--- src/rtl/chain_seq.sv ---
// Sequencer for the int8 dual-weight MAC chain: issues tile reads, tracks chain latency,
// accumulates per-tile results and hands out finished pairs. CHAIN_SEQ_SAT_EN enables saturation.
module chain_seq #(
    parameter int unsigned NUM_TILES     = 4,
    parameter int unsigned NUM_PAIRS     = 8,
    parameter int unsigned CHAIN_LATENCY = 11,
    parameter int unsigned IN_WIDTH      = 20,
    parameter int unsigned ACC_WIDTH     = 24,
    localparam int unsigned TILE_W = (NUM_TILES > 1) ? $clog2(NUM_TILES) : 1,
    localparam int unsigned PAIR_W = (NUM_PAIRS > 1) ? $clog2(NUM_PAIRS) : 1
) (
    input  logic                        clk,
    input  logic                        reset,
    input  logic                        start,
    output logic                        busy,
    output logic                        done,
    output logic                        rd_en,
    output logic [TILE_W-1:0]           tile_addr,
    output logic [PAIR_W-1:0]           pair_addr,
    input  logic signed [IN_WIDTH-1:0]  chain_j,
    input  logic signed [IN_WIDTH-1:0]  chain_k,
    output logic signed [ACC_WIDTH-1:0] out_j,
    output logic signed [ACC_WIDTH-1:0] out_k,
    output logic                        out_valid,
    input  logic                        out_ready
);

    // One stage for the memory read, then the chain's own latency.
    localparam int unsigned DEPTH = 1 + CHAIN_LATENCY;

    typedef enum logic [1:0] {StIdle, StIssue, StWait, StOutput} state_e;

    state_e                 state_q, state_d;
    logic [TILE_W-1:0]      tile_q, tile_d;
    logic [PAIR_W-1:0]      pair_q, pair_d;
    logic                   done_q, done_d;
    logic [DEPTH-1:0]       sr_valid_q, sr_first_q, sr_last_q;
    logic signed [ACC_WIDTH-1:0] acc_j_q, acc_k_q;
    logic                   issue, issue_first, issue_last, res_valid;

    function automatic logic signed [ACC_WIDTH-1:0] acc_add(
        input logic signed [ACC_WIDTH-1:0] acc,
        input logic                        first,
        input logic signed [IN_WIDTH-1:0]  x
    );
`ifdef CHAIN_SEQ_SAT_EN
        logic signed [ACC_WIDTH:0] a, b, s;
        a = first ? '0 : (ACC_WIDTH + 1)'(acc);
        b = (ACC_WIDTH + 1)'(x);
        s = a + b;
        // Top two bits disagree only when the true sum left the ACC_WIDTH range.
        if (s[ACC_WIDTH] != s[ACC_WIDTH-1]) begin
            return s[ACC_WIDTH] ? {1'b1, {(ACC_WIDTH - 1){1'b0}}}
                                : {1'b0, {(ACC_WIDTH - 1){1'b1}}};
        end
        return s[ACC_WIDTH-1:0];
`else
        return (first ? '0 : acc) + ACC_WIDTH'(x);
`endif
    endfunction

    assign issue       = (state_q == StIssue);
    assign issue_first = issue && (tile_q == '0);
    assign issue_last  = issue && (tile_q == TILE_W'(NUM_TILES - 1));
    assign res_valid   = sr_valid_q[DEPTH-1];

    always_comb begin
        state_d = state_q;
        tile_d  = tile_q;
        pair_d  = pair_q;
        done_d  = 1'b0;
        unique case (state_q)
            StIdle: begin
                // A start coinciding with the done pulse is not a new layer.
                if (start && !done_q) begin
                    state_d = StIssue;
                    tile_d  = '0;
                    pair_d  = '0;
                end
            end
            StIssue: begin
                if (issue_last) begin
                    state_d = StWait;
                    tile_d  = '0;
                end else begin
                    tile_d = tile_q + 1'b1;
                end
            end
            StWait: begin
                if (res_valid && sr_last_q[DEPTH-1]) state_d = StOutput;
            end
            StOutput: begin
                if (out_ready) begin
                    if (pair_q == PAIR_W'(NUM_PAIRS - 1)) begin
                        state_d = StIdle;
                        pair_d  = '0;
                        done_d  = 1'b1;
                    end else begin
                        state_d = StIssue;
                        pair_d  = pair_q + 1'b1;
                    end
                end
            end
            default: state_d = StIdle;
        endcase
    end

    always_ff @(posedge clk) begin
        if (reset) begin
            state_q    <= StIdle;
            tile_q     <= '0;
            pair_q     <= '0;
            done_q     <= 1'b0;
            sr_valid_q <= '0;
            sr_first_q <= '0;
            sr_last_q  <= '0;
            acc_j_q    <= '0;
            acc_k_q    <= '0;
        end else begin
            state_q    <= state_d;
            tile_q     <= tile_d;
            pair_q     <= pair_d;
            done_q     <= done_d;
            sr_valid_q <= {sr_valid_q[DEPTH-2:0], issue};
            sr_first_q <= {sr_first_q[DEPTH-2:0], issue_first};
            sr_last_q  <= {sr_last_q[DEPTH-2:0], issue_last};
            if (res_valid) begin
                acc_j_q <= acc_add(acc_j_q, sr_first_q[DEPTH-1], chain_j);
                acc_k_q <= acc_add(acc_k_q, sr_first_q[DEPTH-1], chain_k);
            end
        end
    end

    assign busy      = (state_q != StIdle);
    assign done      = done_q;
    assign rd_en     = issue;
    assign tile_addr = tile_q;
    assign pair_addr = pair_q;
    assign out_valid = (state_q == StOutput);
    assign out_j     = acc_j_q;
    assign out_k     = acc_k_q;

endmodule

--- config.mk ---
export PLATFORM = asap7
export DESIGN_NAME = chain_seq
export DESIGN_NICKNAME = d
export VERILOG_FILES = /design/src/rtl/chain_seq.sv
export SDC_FILE = /design/constraint.sdc
export NUM_CORES = 1
export LEC_CHECK = 0
export BUFFER_PORTS_ARGS = -buffer_cell BUFx2_ASAP7_75t_R
export CAP_MARGIN = 20
export CORE_ASPECT_RATIO = 0.6
export CORE_MARGIN = 1.5
export CORE_UTILIZATION = 45
export CORNER = WC
export DETAILED_ROUTE_END_ITERATION = 7
export GPL_TIMING_DRIVEN = 0
export HOLD_SLACK_MARGIN = 2.0
export PLACE_DENSITY = 0.65
export SKIP_LAST_GASP = 1
export SYNTH_ARGS = -nofsm -noshare
export SYNTH_HDL_FRONTEND = slang
export SYNTH_SLANG_ARGS = --single-unit
--- constraint.sdc ---
# times in ps, capacitances in fF
create_clock -name clk -period 1325 [get_ports clk]
set_clock_uncertainty 10 [all_clocks]
set_input_delay 66.25 -clock clk [delete_from_list [all_inputs] [get_ports clk]]
set_output_delay 66.25 -clock clk [all_outputs]
set_load 1 [all_outputs]
Word-level counts from Yosys, hierarchy flattened
Index checks and enable logic that the tools add are counted.
- logic and storage cells: 54
- register bits after elaboration: 92
- output and inout port bits: 57
- mux-type cells: 16
- bitwise gates (word level): 2
- eq/ne operators: 9
- reduce and logical (&&, ||, !) cells: 14
- add/subtract/negate cells: 4
- operators by type and width (kind ; count):
    adder 24 bit ; 2
    two-way mux 24 bit ; 2
    two-way mux 2 bit ; 6
    two-way mux 3 bit ; 3
    one-hot mux 2 bit (4 select lines) ; 1
    equality test 2 bit, second input constant ; 3
    one-hot mux 3 bit (2 select lines) ; 1
    nonzero test 2 bit ; 3
    logical AND 1 bit ; 4
    logical NOT 2 bit ; 2
    inequality test 2 x 1 -> 1 bit, second input constant ; 2
    inequality test 2 bit, second input constant ; 2
    one-hot mux 2 bit (2 select lines) ; 1
    AND reduction 4 bit ; 1
    adder 3 x 1 -> 3 bit, second input constant ; 1
    equality test 3 bit, second input constant ; 1
    AND reduction 3 bit ; 1
    OR reduction 3 bit ; 1
    adder 2 x 1 -> 2 bit, second input constant ; 1
    equality test 2 x 1 -> 1 bit, second input constant ; 1
    two-way mux 1 bit ; 2
    inverter 1 bit ; 2
    AND reduction 2 bit ; 1
    logical NOT 1 bit ; 1

Depth between registers and ports, before layout
Gate-level depths: netlist of the first run.
- depth after elaboration: 4
- gate-level depth with buffers: 18
- depth with buffers taken out: 12

Worst setup path after synthesis of the first run
No wires, ideal clock.
- path type: register to register
- from: reg sr_first_q[11]
- to: reg acc_k_q[18] (netlist: out_k[18])
- clock period less this slack: 992.2 ps
- data arrival time: 971.4 ps
- required time: 1304.1 ps
- cell stages (with the launch flop): 19
- path buffers: 7
- path slack: 332.8 ps
- library setup time: 10.9 ps
- cell sequence: DFFHQNx1 > BUFx2 > BUFx2 > BUFx2 > BUFx2 > BUFx2 > BUFx2 > BUFx2 > NAND2x1 > FAx1 > OR2x2 > OA211x2 > AO221x1 > OA21x2 > OA222x2 > AO32x1 > AO21x1 > OA211x2 > OR5x1
- word-level cells in the longest chain between the ends: 2
- RTL lines (what ; line ; source):
    from (decl) ; 37 ; logic [DEPTH-1:0] sr_valid_q, sr_first_q, sr_last_q;
    from (signal assigned) ; 125 ; sr_first_q <= {sr_first_q[DEPTH-2:0], issue_first};
    two-way mux 24 bit ; 58 ; return (first ? '0 : acc) + ACC_WIDTH'(x);
    adder 24 bit ; 58 ;
    to (signal assigned) ; 129 ; acc_k_q <= acc_add(acc_k_q, sr_first_q[DEPTH-1], chain_k);
    to (decl) ; 38 ; logic signed [ACC_WIDTH-1:0] acc_j_q, acc_k_q;
Every way passes these cells.
A chain may end at the register's enable or synchronous reset.

Worst setup path after layout of the first run
Same ends and word-level chain as after synthesis.

==> run_results.csv, run 1 <==
group,metric,value,unit
run_status,status,"finished clean",
die,num_io_pins,101,
yosys,syn_nets,1156,
yosys,yosysTopAreaCellShare,0.2122,
cells_and_area,area_delta_synth_final,9.132,%
die,fp.dieH,15.99,µm
setup_path,critPathBufInv,7,
timing,max_freq,0.8287,GHz
yosys,synth.top_cells.by_area,"DFFHQNx1 21%, AO21x1 7.7%, OA21x2 6.1%",
global_routing,grt_overflow,0,
timing,max_slew_margin,0.6142,
setup_path,critical_path.startpoint_type,"register",
timing,finalSetupViolations,0,
global_routing,grt_pass1_wl,5.369,mm
setup_path,crit_path_max_incr_delay,98,ps
clock_tree,cts_max_path_buffers,2,
clock_tree,numCtsBuffers,9,
place,dp_hpwl,2.848,mm
die,start_util,0.4613,
timing,worst_slack,118.3,ps
pwr,leakagePower,2001,nW
yosys,synth_flop_cell,"DFFHQNx1",
timing,rsz0062_at_grt,"false",
route,avgRoutedWirePerCell,2.834,µm
yosys,synthArstFlopShare,0,
setup_path,crit_chain,"BUFx2, BUFx2, BUFx2, BUFx2, BUFx2, BUFx2, BUFx2, NAND2x1, FAx1, OR2x2, OA211x2, AO221x1, OA21x2, OA222x2, AO32x1, AO21x1, AND5x1, OR5x1",
route,vias_per_cell,8.608,
route,wl,3.696,mm
timing,drv_slew,0,
cells_and_area,drive_gt1_frac,0.4488,
die,core_area,274.1,µm²
yosys,netlist_area,126.5,µm²
setup_path,worstPathMaxFanout,10,
cells_and_area,fin_nets,1251,
pwr,p_sw_frac,0.2628,
cells_and_area,fill_cells,1550,
cells_and_area,stdcell_area,138.0,µm²
route,first_iter_violations,309,
global_routing,grt_max_degree,16,
yosys,seq_area_frac_synth,0.2122,
route,vias,11225,
place,portBuffers,84,
timing,tightest_slew,123.5,ps
place,placed_area,135.3,µm²
run,drv_cap,0,
clock_tree,cts_tree,"built",
pwr,ir_drop,0.6475,mV
timing,hold_viol,0,
setup_path,cp-end-kind,"register",
timing,fin_crit_sh,0.9107,
yosys,synthDistinctLibCells,44,
cells_and_area,layout_commonest_cell,"BUFx2",
yosys,syn_inst,1110,
setup_path,crit_required,1377,ps
clock_tree,cts_setup_buffers,0,
pwr,power_switching,0.03645,mW
yosys,yosysWarnings,1,
setup_path,cpMostUsedCell,"BUFx2",
pwr,combinationalPowerShare,0.161,
pwr,p_seq_frac,0.473,
die,die_area,393.9,µm²
route,drc,0,
global_routing,grt_usage,0.1089,
clock_tree,path_clk_slew,29,ps
clock_tree,h-tree-depth,3,
clock_tree,clk_latency,83,ps
pwr,p_per_area,1005,nW/µm²
clock_tree,cts_resized,0,
global_routing,grt_pass1_vias,9478,
setup_path,critPathArrivalTime,1259,ps
place,place_congestion,0.6131,
yosys,avgSynthCellArea,0.1139,µm²
die,die_w,24.64,µm
pwr,clkPwrFrac,0.366,
timing,setup_tns,0,ps
worst_hold_path,hold_path.class,"in -> reg",
place,dpl_worst_slack,136.9,ps
clock_tree,clockRootBuffer,"BUFx8",
die,fp-row-count,47,
timing,period_needed,1207,ps
route,ant_nets,0,
setup_path,cp_slowest_cell,"DFFHQNx1",
clock_tree,cts.sinks,92,
route,firstDrtPassIters,4,
yosys,synth_top_cell_by_area,"DFFHQNx1",
pwr,p_int,0.1002,mW
clock_tree,hold_buffers,0,
setup_path,critPathTopFamily,"buffers and inverters",
setup_path,path_class,"reg -> reg",
cells_and_area,final_cell_mix,"166 x BUFx2, 112 x AO21x1, 92 x DFFHQNx1",
cells_and_area,seqCellArea,26.83,µm²
setup_path,rrSetupSlack,118,ps
yosys,ys_ff_latch,92,
cells_and_area,antenna_cells,0,
cells_and_area,multiInputGateArea,88.40,µm²
## power by group through the flow
| stage | Clock [mW] | Sequential, mW | Combinational, mW |
|---|---|---|---|
| detailed placement | 0 | 0.0680 | 0.0220 |
| finish | 0.0508 | 0.0656 | 0.0223 |
| global placement | 0 | 0.0680 | 0.0219 |
| global route | 0.0532 | 0.0656 | 0.0231 |
| CTS | 0.0510 | 0.0656 | 0.0221 |
| floorplan | 0 | 0.0680 | 0.0173 |
## worst reg2reg max path, delay by kind of cell, from the launching register on
family	cells	stage delay [ps]
buffers and inverters	7	534
AO/OA/AOI/OAI	6	301
AND/OR/NAND/NOR	4	181
flip-flops	1	98
adder cells (fa/ha/maj)	1	64
## final cells by class
class / count / area share
Multi-Input combinational cell: 830 / 0.6406
Inverter: 99 / 0.03307
Clock buffer: 13 / 0.01574
Tap cell: 94 / 0.01986
Timing Repair Buffer: 84 / 0.04437
Buffer: 89 / 0.04828
Clock inverter: 3 / 0.003698
Sequential cell: 92 / 0.1944
## metal layers
layer	share of wire	up-vias	routed length (µm)	global-route usage
M4	0.16	100	585	0.04813
M1	-	4128	-	-
M5	0.029	2	109	0.02177
M2	0.41	6037	1502	0.2826
M3	0.41	958	1497	0.1818
M6	0	0	0	0
M7	0	-	0	0
## sequential cells by signal, indices dropped and copies added (netlist names)
register    cells
pair_addr       3
state_q         2
sr_last_q      12
sr_first_q     12
out_k          24
done            1
tile_addr       2
sr_valid_q     12
out_j          24
## cells in the mapped netlist, types with 10 or more instances
cell type / n
AO221x1: 15
NOR3x1: 11
AND2x2: 86
NOR2x1: 75
MAJx2: 11
XNOR2x2: 44
AO21x1: 112
AND4x1: 10
OR5x1: 11
OR3x1: 42
OR2x2: 36
AND3x1: 58
OA211x2: 63
AOI21x1: 18
AOI211x1: 12
INVx2: 12
OR4x1: 18
DFFHQNx1: 92
NAND2x1: 43
AO22x1: 18
AO32x1: 19
INVx1: 85
BUFx2: 81
OA21x2: 76
## final timing paths
path / startpoint / to / depth (start not counted)
setup reg to reg: sr_first_q[11] / out_k[18] / 18
hold / removal: out_ready / state_q[1] / 3
hold reg to reg: sr_valid_q[5] / sr_valid_q[6] / 1
setup / recovery: sr_first_q[11] / out_k[18] / 18
## cells by family after synthesis
group	count (synthesis)	synth area share
AO/OA/AOI/OAI	370	0.3316
XOR/XNOR	50	0.06342
buffers and inverters	188	0.08878
flip-flops	92	0.2122
AND/OR/NAND/NOR	397	0.2894
adder cells (fa/ha/maj)	13	0.01464
## through the flow
step	instances	power, mW	utilization	hold slack [ps]
floorplan	1110	0.08530	-	61.70
global placement	1288	0.08988	0.4937	61.62
detailed placement	1288	0.09001	0.4937	62.08
CTS	1304	0.1387	0.5035	30.14
global route	1304	0.1420	0.5035	30.87
finish	1304	0.1387	0.5035	34.85
(Power assumes the default switching activity.)
==> inputs of run 2 (changes only) <==
--- a/config.mk
+++ b/config.mk
@@ -9,12 +9,12 @@
 export CAP_MARGIN = 20
 export CORE_ASPECT_RATIO = 0.6
 export CORE_MARGIN = 1.5
-export CORE_UTILIZATION = 45
+export CORE_UTILIZATION = 50
 export CORNER = WC
 export DETAILED_ROUTE_END_ITERATION = 7
 export GPL_TIMING_DRIVEN = 0
 export HOLD_SLACK_MARGIN = 2.0
-export PLACE_DENSITY = 0.65
+export PLACE_DENSITY = 0.71
 export SKIP_LAST_GASP = 1
 export SYNTH_ARGS = -nofsm -noshare
 export SYNTH_HDL_FRONTEND = slang
==> run 2 against run 1 <==
  * Count of clock-buffer cells in the layout is 2 higher
  * Setup slack worse by 17 ps
  * Register-to-register slack worse by 17 ps
  * Hold slack worse by 25 ps
  * Critical path depth stayed put
  * Clock power is 11% higher
  * Largest cell class unchanged
==> run_results.csv, run 2 (synthesized netlist as in run 1, its figures left out) <==
group,metric,value,unit
run_status,status,"finished clean",
timing,fin_crit_sh,0.9236,
die,core_area,248.7,µm²
worst_hold_path,hold_path.class,"in -> reg",
setup_path,r2r_start,"sr_first_q[11]",
clock_tree,cts_resized,0,
route,first_iter_violations,276,
clock_tree,cts_tree,"built",
setup_path,reg2regPathDepth,18,
setup_path,rrSetupSlack,101,ps
setup_path,critical_path.startpoint_type,"register",
global_routing,grt_overflow,0,
setup_path,crit_required,1396,ps
timing,period_needed,1224,ps
cells_and_area,seqCellArea,26.83,µm²
route,ant_nets,0,
timing,finalSetupViolations,0,
setup_path,worstPathMaxFanout,10,
setup_path,timing.rr.end,"out_k[18]",
timing,tightest_slew,120.4,ps
timing,drv_slew,0,
pwr,ir_drop,0.4598,mV
die,start_util,0.5085,
global_routing,grt_pass1_vias,9394,
timing,rsz0062_at_grt,"false",
clock_tree,clk_latency,104,ps
cells_and_area,multiInputGateArea,88.40,µm²
setup_path,cp-end-kind,"register",
die,fp-row-count,45,
pwr,clkPwrFrac,0.393,
global_routing,grt_max_degree,16,
pwr,power_switching,0.03563,mW
setup_path,cp-endpoint,"out_k[18]",
route,avgRoutedWirePerCell,2.742,µm
timing,max_slew_margin,0.6239,
setup_path,path_class,"reg -> reg",
route,vias_per_cell,8.670,
global_routing,grt_usage,0.1169,
place,portBuffers,84,
timing,setup_tns,0,ps
clock_tree,numCtsBuffers,9,
cells_and_area,fill_cells,1334,
clock_tree,cts_max_path_buffers,2,
pwr,total_power,0.1439,mW
cells_and_area,area_delta_synth_final,9.109,%
cells_and_area,fin_util,0.5549,
route,firstDrtPassIters,4,
route,vias,11271,
setup_path,cp-startpoint,"sr_first_q[11]",
cells_and_area,final_cell_mix,"165 x BUFx2, 112 x AO21x1, 92 x DFFHQNx1",
clock_tree,cts.sinks,92,
timing,max_freq,0.8171,GHz
clock_tree,h-tree-depth,3,
pwr,p_seq_frac,0.453,
clock_tree,cts_setup_buffers,0,
timing,worst_slack,101.2,ps
die,die_area,360.4,µm²
pwr,p_per_area,1043,nW/µm²
setup_path,critPathArrivalTime,1295,ps
pwr,combinationalPowerShare,0.154,
route,wl,3.564,mm
global_routing,grt_pass1_wl,5.226,mm
die,die_w,23.53,µm
pwr,p_int,0.1063,mW
pwr,p_sw_frac,0.2476,
cells_and_area,layout_commonest_cell,"BUFx2",
route,drc,0,
place,dp_hpwl,2.727,mm
die,fp.dieH,15.32,µm
clock_tree,path_clk_slew,46,ps
clock_tree,clockRootBuffer,"BUFx4",
run,drv_cap,0,
die,num_io_pins,101,
timing,whs,10.22,ps
clock_tree,hold_buffers,0,
cells_and_area,drive_gt1_frac,0.4488,
cells_and_area,fin_nets,1251,
place,place_congestion,0.6102,
pwr,leakagePower,2010,nW
timing,hold_viol,0,
place,dpl_worst_slack,127.5,ps
cells_and_area,antenna_cells,0,
-- run 2: final cells by class --
class | instances | area share
plain buffers | 89 | 0.04829
clock buffers | 15 | 0.01934
clock inverters | 1 | 0.0007397
inverters | 99 | 0.03308
multi-input cells | 830 | 0.6407
flip-flops and latches | 92 | 0.1944
well taps | 90 | 0.01902
repair buffers | 84 | 0.04438
-- run 2: routing by layer --
metal  vias to the layer above  part of all wire  routed length [µm]  global-route usage
M1                        4128                 -                   -                   -
M2                        6035              0.41                1466              0.3107
M3                         998              0.40                1420              0.1945
M4                         110              0.16                 567             0.04133
M5                           0             0.031                 110             0.02458
M6                           0                 0                   0                   0
M7                           -                 0                   0                   0
-- run 2: power groups by stage --
stage | sequential (mW) | clock (mW) | combinational, mW
floorplan | 0.0680 | 0 | 0.0173
global placement | 0.0680 | 0 | 0.0217
detailed placement | 0.0680 | 0 | 0.0219
CTS | 0.0652 | 0.0566 | 0.0219
global route | 0.0652 | 0.0587 | 0.0230
finish | 0.0652 | 0.0566 | 0.0222
-- run 2: worst max-delay path, stage by stage (launching register included) --
cell and delay (ps):
DFFHQNx1 104, BUFx2 72, BUFx2 80, BUFx2 74
BUFx2 72, BUFx2 75, BUFx2 73, BUFx2 83
NAND2x1 32, FAx1 65, OR2x2 51, OA211x2 37
AO221x1 51, OA21x2 44, OA222x2 57, AO32x1 56
AO21x1 57, AND5x1 66, OR5x1 31
-- run 2: through the flow --
step	cells	area, µm²
floorplan	1110	126.5
global route	1300	138.0
CTS	1300	138.0
finish	1300	138.0
detailed placement	1284	135.2
global placement	1284	135.2
-- run 2: worst min-delay path by stage --
stage | slack, ps | endpoint | startpoint | depth (start not counted)
2_1_floorplan | 62 | sr_first_q[10] | sr_first_q[9] | 1
3_3_place_gp | 62 | sr_last_q[9] | sr_last_q[8] | 1
4_1_cts | 5 | state_q[1] | out_ready | 3
5_1_grt | 3 | state_q[1] | out_ready | 3
3_5_place_dp | 62 | sr_last_q[9] | sr_last_q[8] | 1
6_report | 10 | state_q[1] | out_ready | 3
==> inputs of run 3 (changes only) <==
==> constraint.sdc (replaced) <==
# times in ps, capacitances in fF
create_clock -name clk -period 1214 [get_ports clk]
set_clock_uncertainty 10 [all_clocks]
set_input_delay 60.7 -clock clk [delete_from_list [all_inputs] [get_ports clk]]
set_output_delay 60.7 -clock clk [all_outputs]
set_load 1 [all_outputs]
==> run 3 against run 2 <==
  * Count of clock-buffer cells in the layout is the same
  * Sequential share of layout area is essentially flat
  * Global-route usage is the same
  * Hold slack gained 15 ps
  * Clock power grew 8.8%
  * Power grew 9.0%
  * Setup slack lost 41 ps
  * Final area is essentially flat
  * Non-clock buffer count is the same
  * Sequential power grew 9.0%
  * Fmax grew 6.1%
  * Via count grew 0.47%
  * Critical path type unchanged
==> run_results.csv, run 3 (synthesized netlist as in run 1, its figures left out) <==
group,metric,value,unit
pwr,p_int,0.1160,mW
setup_path,reg2regPathDepth,17,
setup_path,worstPathMaxFanout,19,
clock_tree,clk_latency,104,ps
pwr,p_per_area,1136,nW/µm²
place,dp_hpwl,2.727,mm
clock_tree,cts_tree,"built",
pwr,total_power,0.1568,mW
route,drc,0,
route,first_iter_violations,310,
die,num_io_pins,101,
worst_hold_path,hold_path.class,"in -> reg",
die,start_util,0.5085,
setup_path,critPathArrivalTime,1225,ps
setup_path,path_class,"reg -> reg",
setup_path,timing.rr.end,"out_k[18]",
timing,max_slew_margin,0.6137,
global_routing,grt_overflow,0,
cells_and_area,layout_commonest_cell,"BUFx2",
cells_and_area,final_cell_mix,"164 x BUFx2, 112 x AO21x1, 92 x DFFHQNx1",
setup_path,critical_path.startpoint_type,"register",
setup_path,rrSetupSlack,60,ps
timing,max_freq,0.8666,GHz
die,fp.dieH,15.32,µm
setup_path,r2r_start,"sr_first_q[11]",
die,core_area,248.7,µm²
clock_tree,path_clk_slew,45,ps
global_routing,grt_usage,0.1169,
place,portBuffers,84,
timing,setup_tns,0,ps
route,ant_nets,0,
die,die_area,360.4,µm²
clock_tree,cts.sinks,92,
worst_hold_path,holdPathEnd,"out_j[2]",
timing,tightest_slew,123.6,ps
pwr,p_sw_frac,0.2474,
die,die_w,23.53,µm
place,placed_area,135.2,µm²
cells_and_area,drive_gt1_frac,0.4488,
setup_path,cp-end-kind,"register",
clock_tree,numCtsBuffers,9,
route,vias,11324,
cells_and_area,fin_util,0.5549,
clock_tree,clockRootBuffer,"BUFx4",
global_routing,grt_max_degree,16,
clock_tree,cts_max_path_buffers,2,
die,fp-row-count,45,
cells_and_area,antenna_cells,0,
timing,hold_viol,0,
global_routing,grt_pass1_wl,5.226,mm
clock_tree,h-tree-depth,3,
run,drv_cap,0,
cells_and_area,stdcell_area,138.0,µm²
run_status,status,"finished clean",
pwr,leakagePower,2010,nW
worst_hold_path,hold_depth,4,
place,place_congestion,0.6102,
route,firstDrtPassIters,5,
timing,drv_slew,0,
setup_path,crit_required,1285,ps
route,avgRoutedWirePerCell,2.738,µm
pwr,clkPwrFrac,0.393,
timing,rsz0062_at_grt,"false",
pwr,p_seq_frac,0.454,
global_routing,grt_pass1_vias,9394,
cells_and_area,area_delta_synth_final,9.120,%
worst_hold_path,hold_start,"chain_j[2]",
pwr,combinationalPowerShare,0.154,
pwr,power_switching,0.03878,mW
timing,whs,25.10,ps
route,wl,3.560,mm
cells_and_area,fin_nets,1251,
route,vias_per_cell,8.711,
timing,finalSetupViolations,0,
timing,period_needed,1154,ps
timing,fin_crit_sh,0.9505,
pwr,ir_drop,0.5021,mV
run 3: cell types whose count changed in the layout (fill, tap and decap cells not counted):
| cell | before | now |
|---|---|---|
| BUFx3 | 7 | 8 |
| BUFx2 | 165 | 164 |
run 3: worst max-delay path, cell delays in order, from the launching register on:
cell	delay, ps
DFFHQNx1	104
BUFx2	72
BUFx2	79
BUFx2	73
BUFx2	72
BUFx2	77
BUFx3	85
NAND2x1	32
FAx1	65
OR2x2	50
OA211x2	37
AO221x1	51
OA21x2	44
OA222x2	57
AO32x1	56
AO21x1	57
AND5x1	66
OR5x1	31
run 3: stage by stage:
step	instances	worst slack, ps
after global placement	1284	26.31
after detailed placement	1284	16.46
after CTS	1301	12.31
final	1300	60.11
after global routing	1300	33.02
after floorplan	1110	221.8
run 3: area by class of cell:
class | instances | area (µm²)
timing repair buffer | 85 | 6.197
clock buffer | 15 | 2.668
inverter | 99 | 4.564
clock inverter | 1 | 0.1021
buffer | 88 | 6.605
sequential | 92 | 26.83
fill | 1330 | 110.7
multi-input combinational | 830 | 88.40
tap | 90 | 2.624
run 3: per-layer routing:
layer / share of wire / global-route usage / wire length, µm
M7: 0 / 0 / 0
M6: 0.0011 / 0 / 4
M5: 0.030 / 0.02458 / 107
M4: 0.16 / 0.04133 / 583
M3: 0.40 / 0.1945 / 1430
M2: 0.40 / 0.3107 / 1435
run 3: worst max path at each step:
stage,start,endpoint,cells past startpoint
finish,sr_first_q[11],out_k[18],17
global route,sr_first_q[11],out_k[18],17
CTS,sr_first_q[11],out_k[18],18
detailed placement,sr_first_q[11],out_k[18],18
global placement,sr_first_q[11],out_k[18],18
floorplan,sr_first_q[11],out_k[18],18
run 3: power by group through the flow:
stage / clock network (mW) / registers, mW / logic [mW]
finish: 0.0616 / 0.0711 / 0.0241
global placement: 0 / 0.0742 / 0.0236
CTS: 0.0617 / 0.0711 / 0.0238
detailed placement: 0 / 0.0742 / 0.0237
global route: 0.0640 / 0.0711 / 0.0250
floorplan: 0 / 0.0742 / 0.0188
run 3: timing repair:
action / in CTS / in global routing
setup endpoints to repair: 0 / 3
setup buffers: 0 / 0
gates resized for setup: 0 / 1
hold endpoints to repair: 1 / 0
hold buffers: 1 / 0
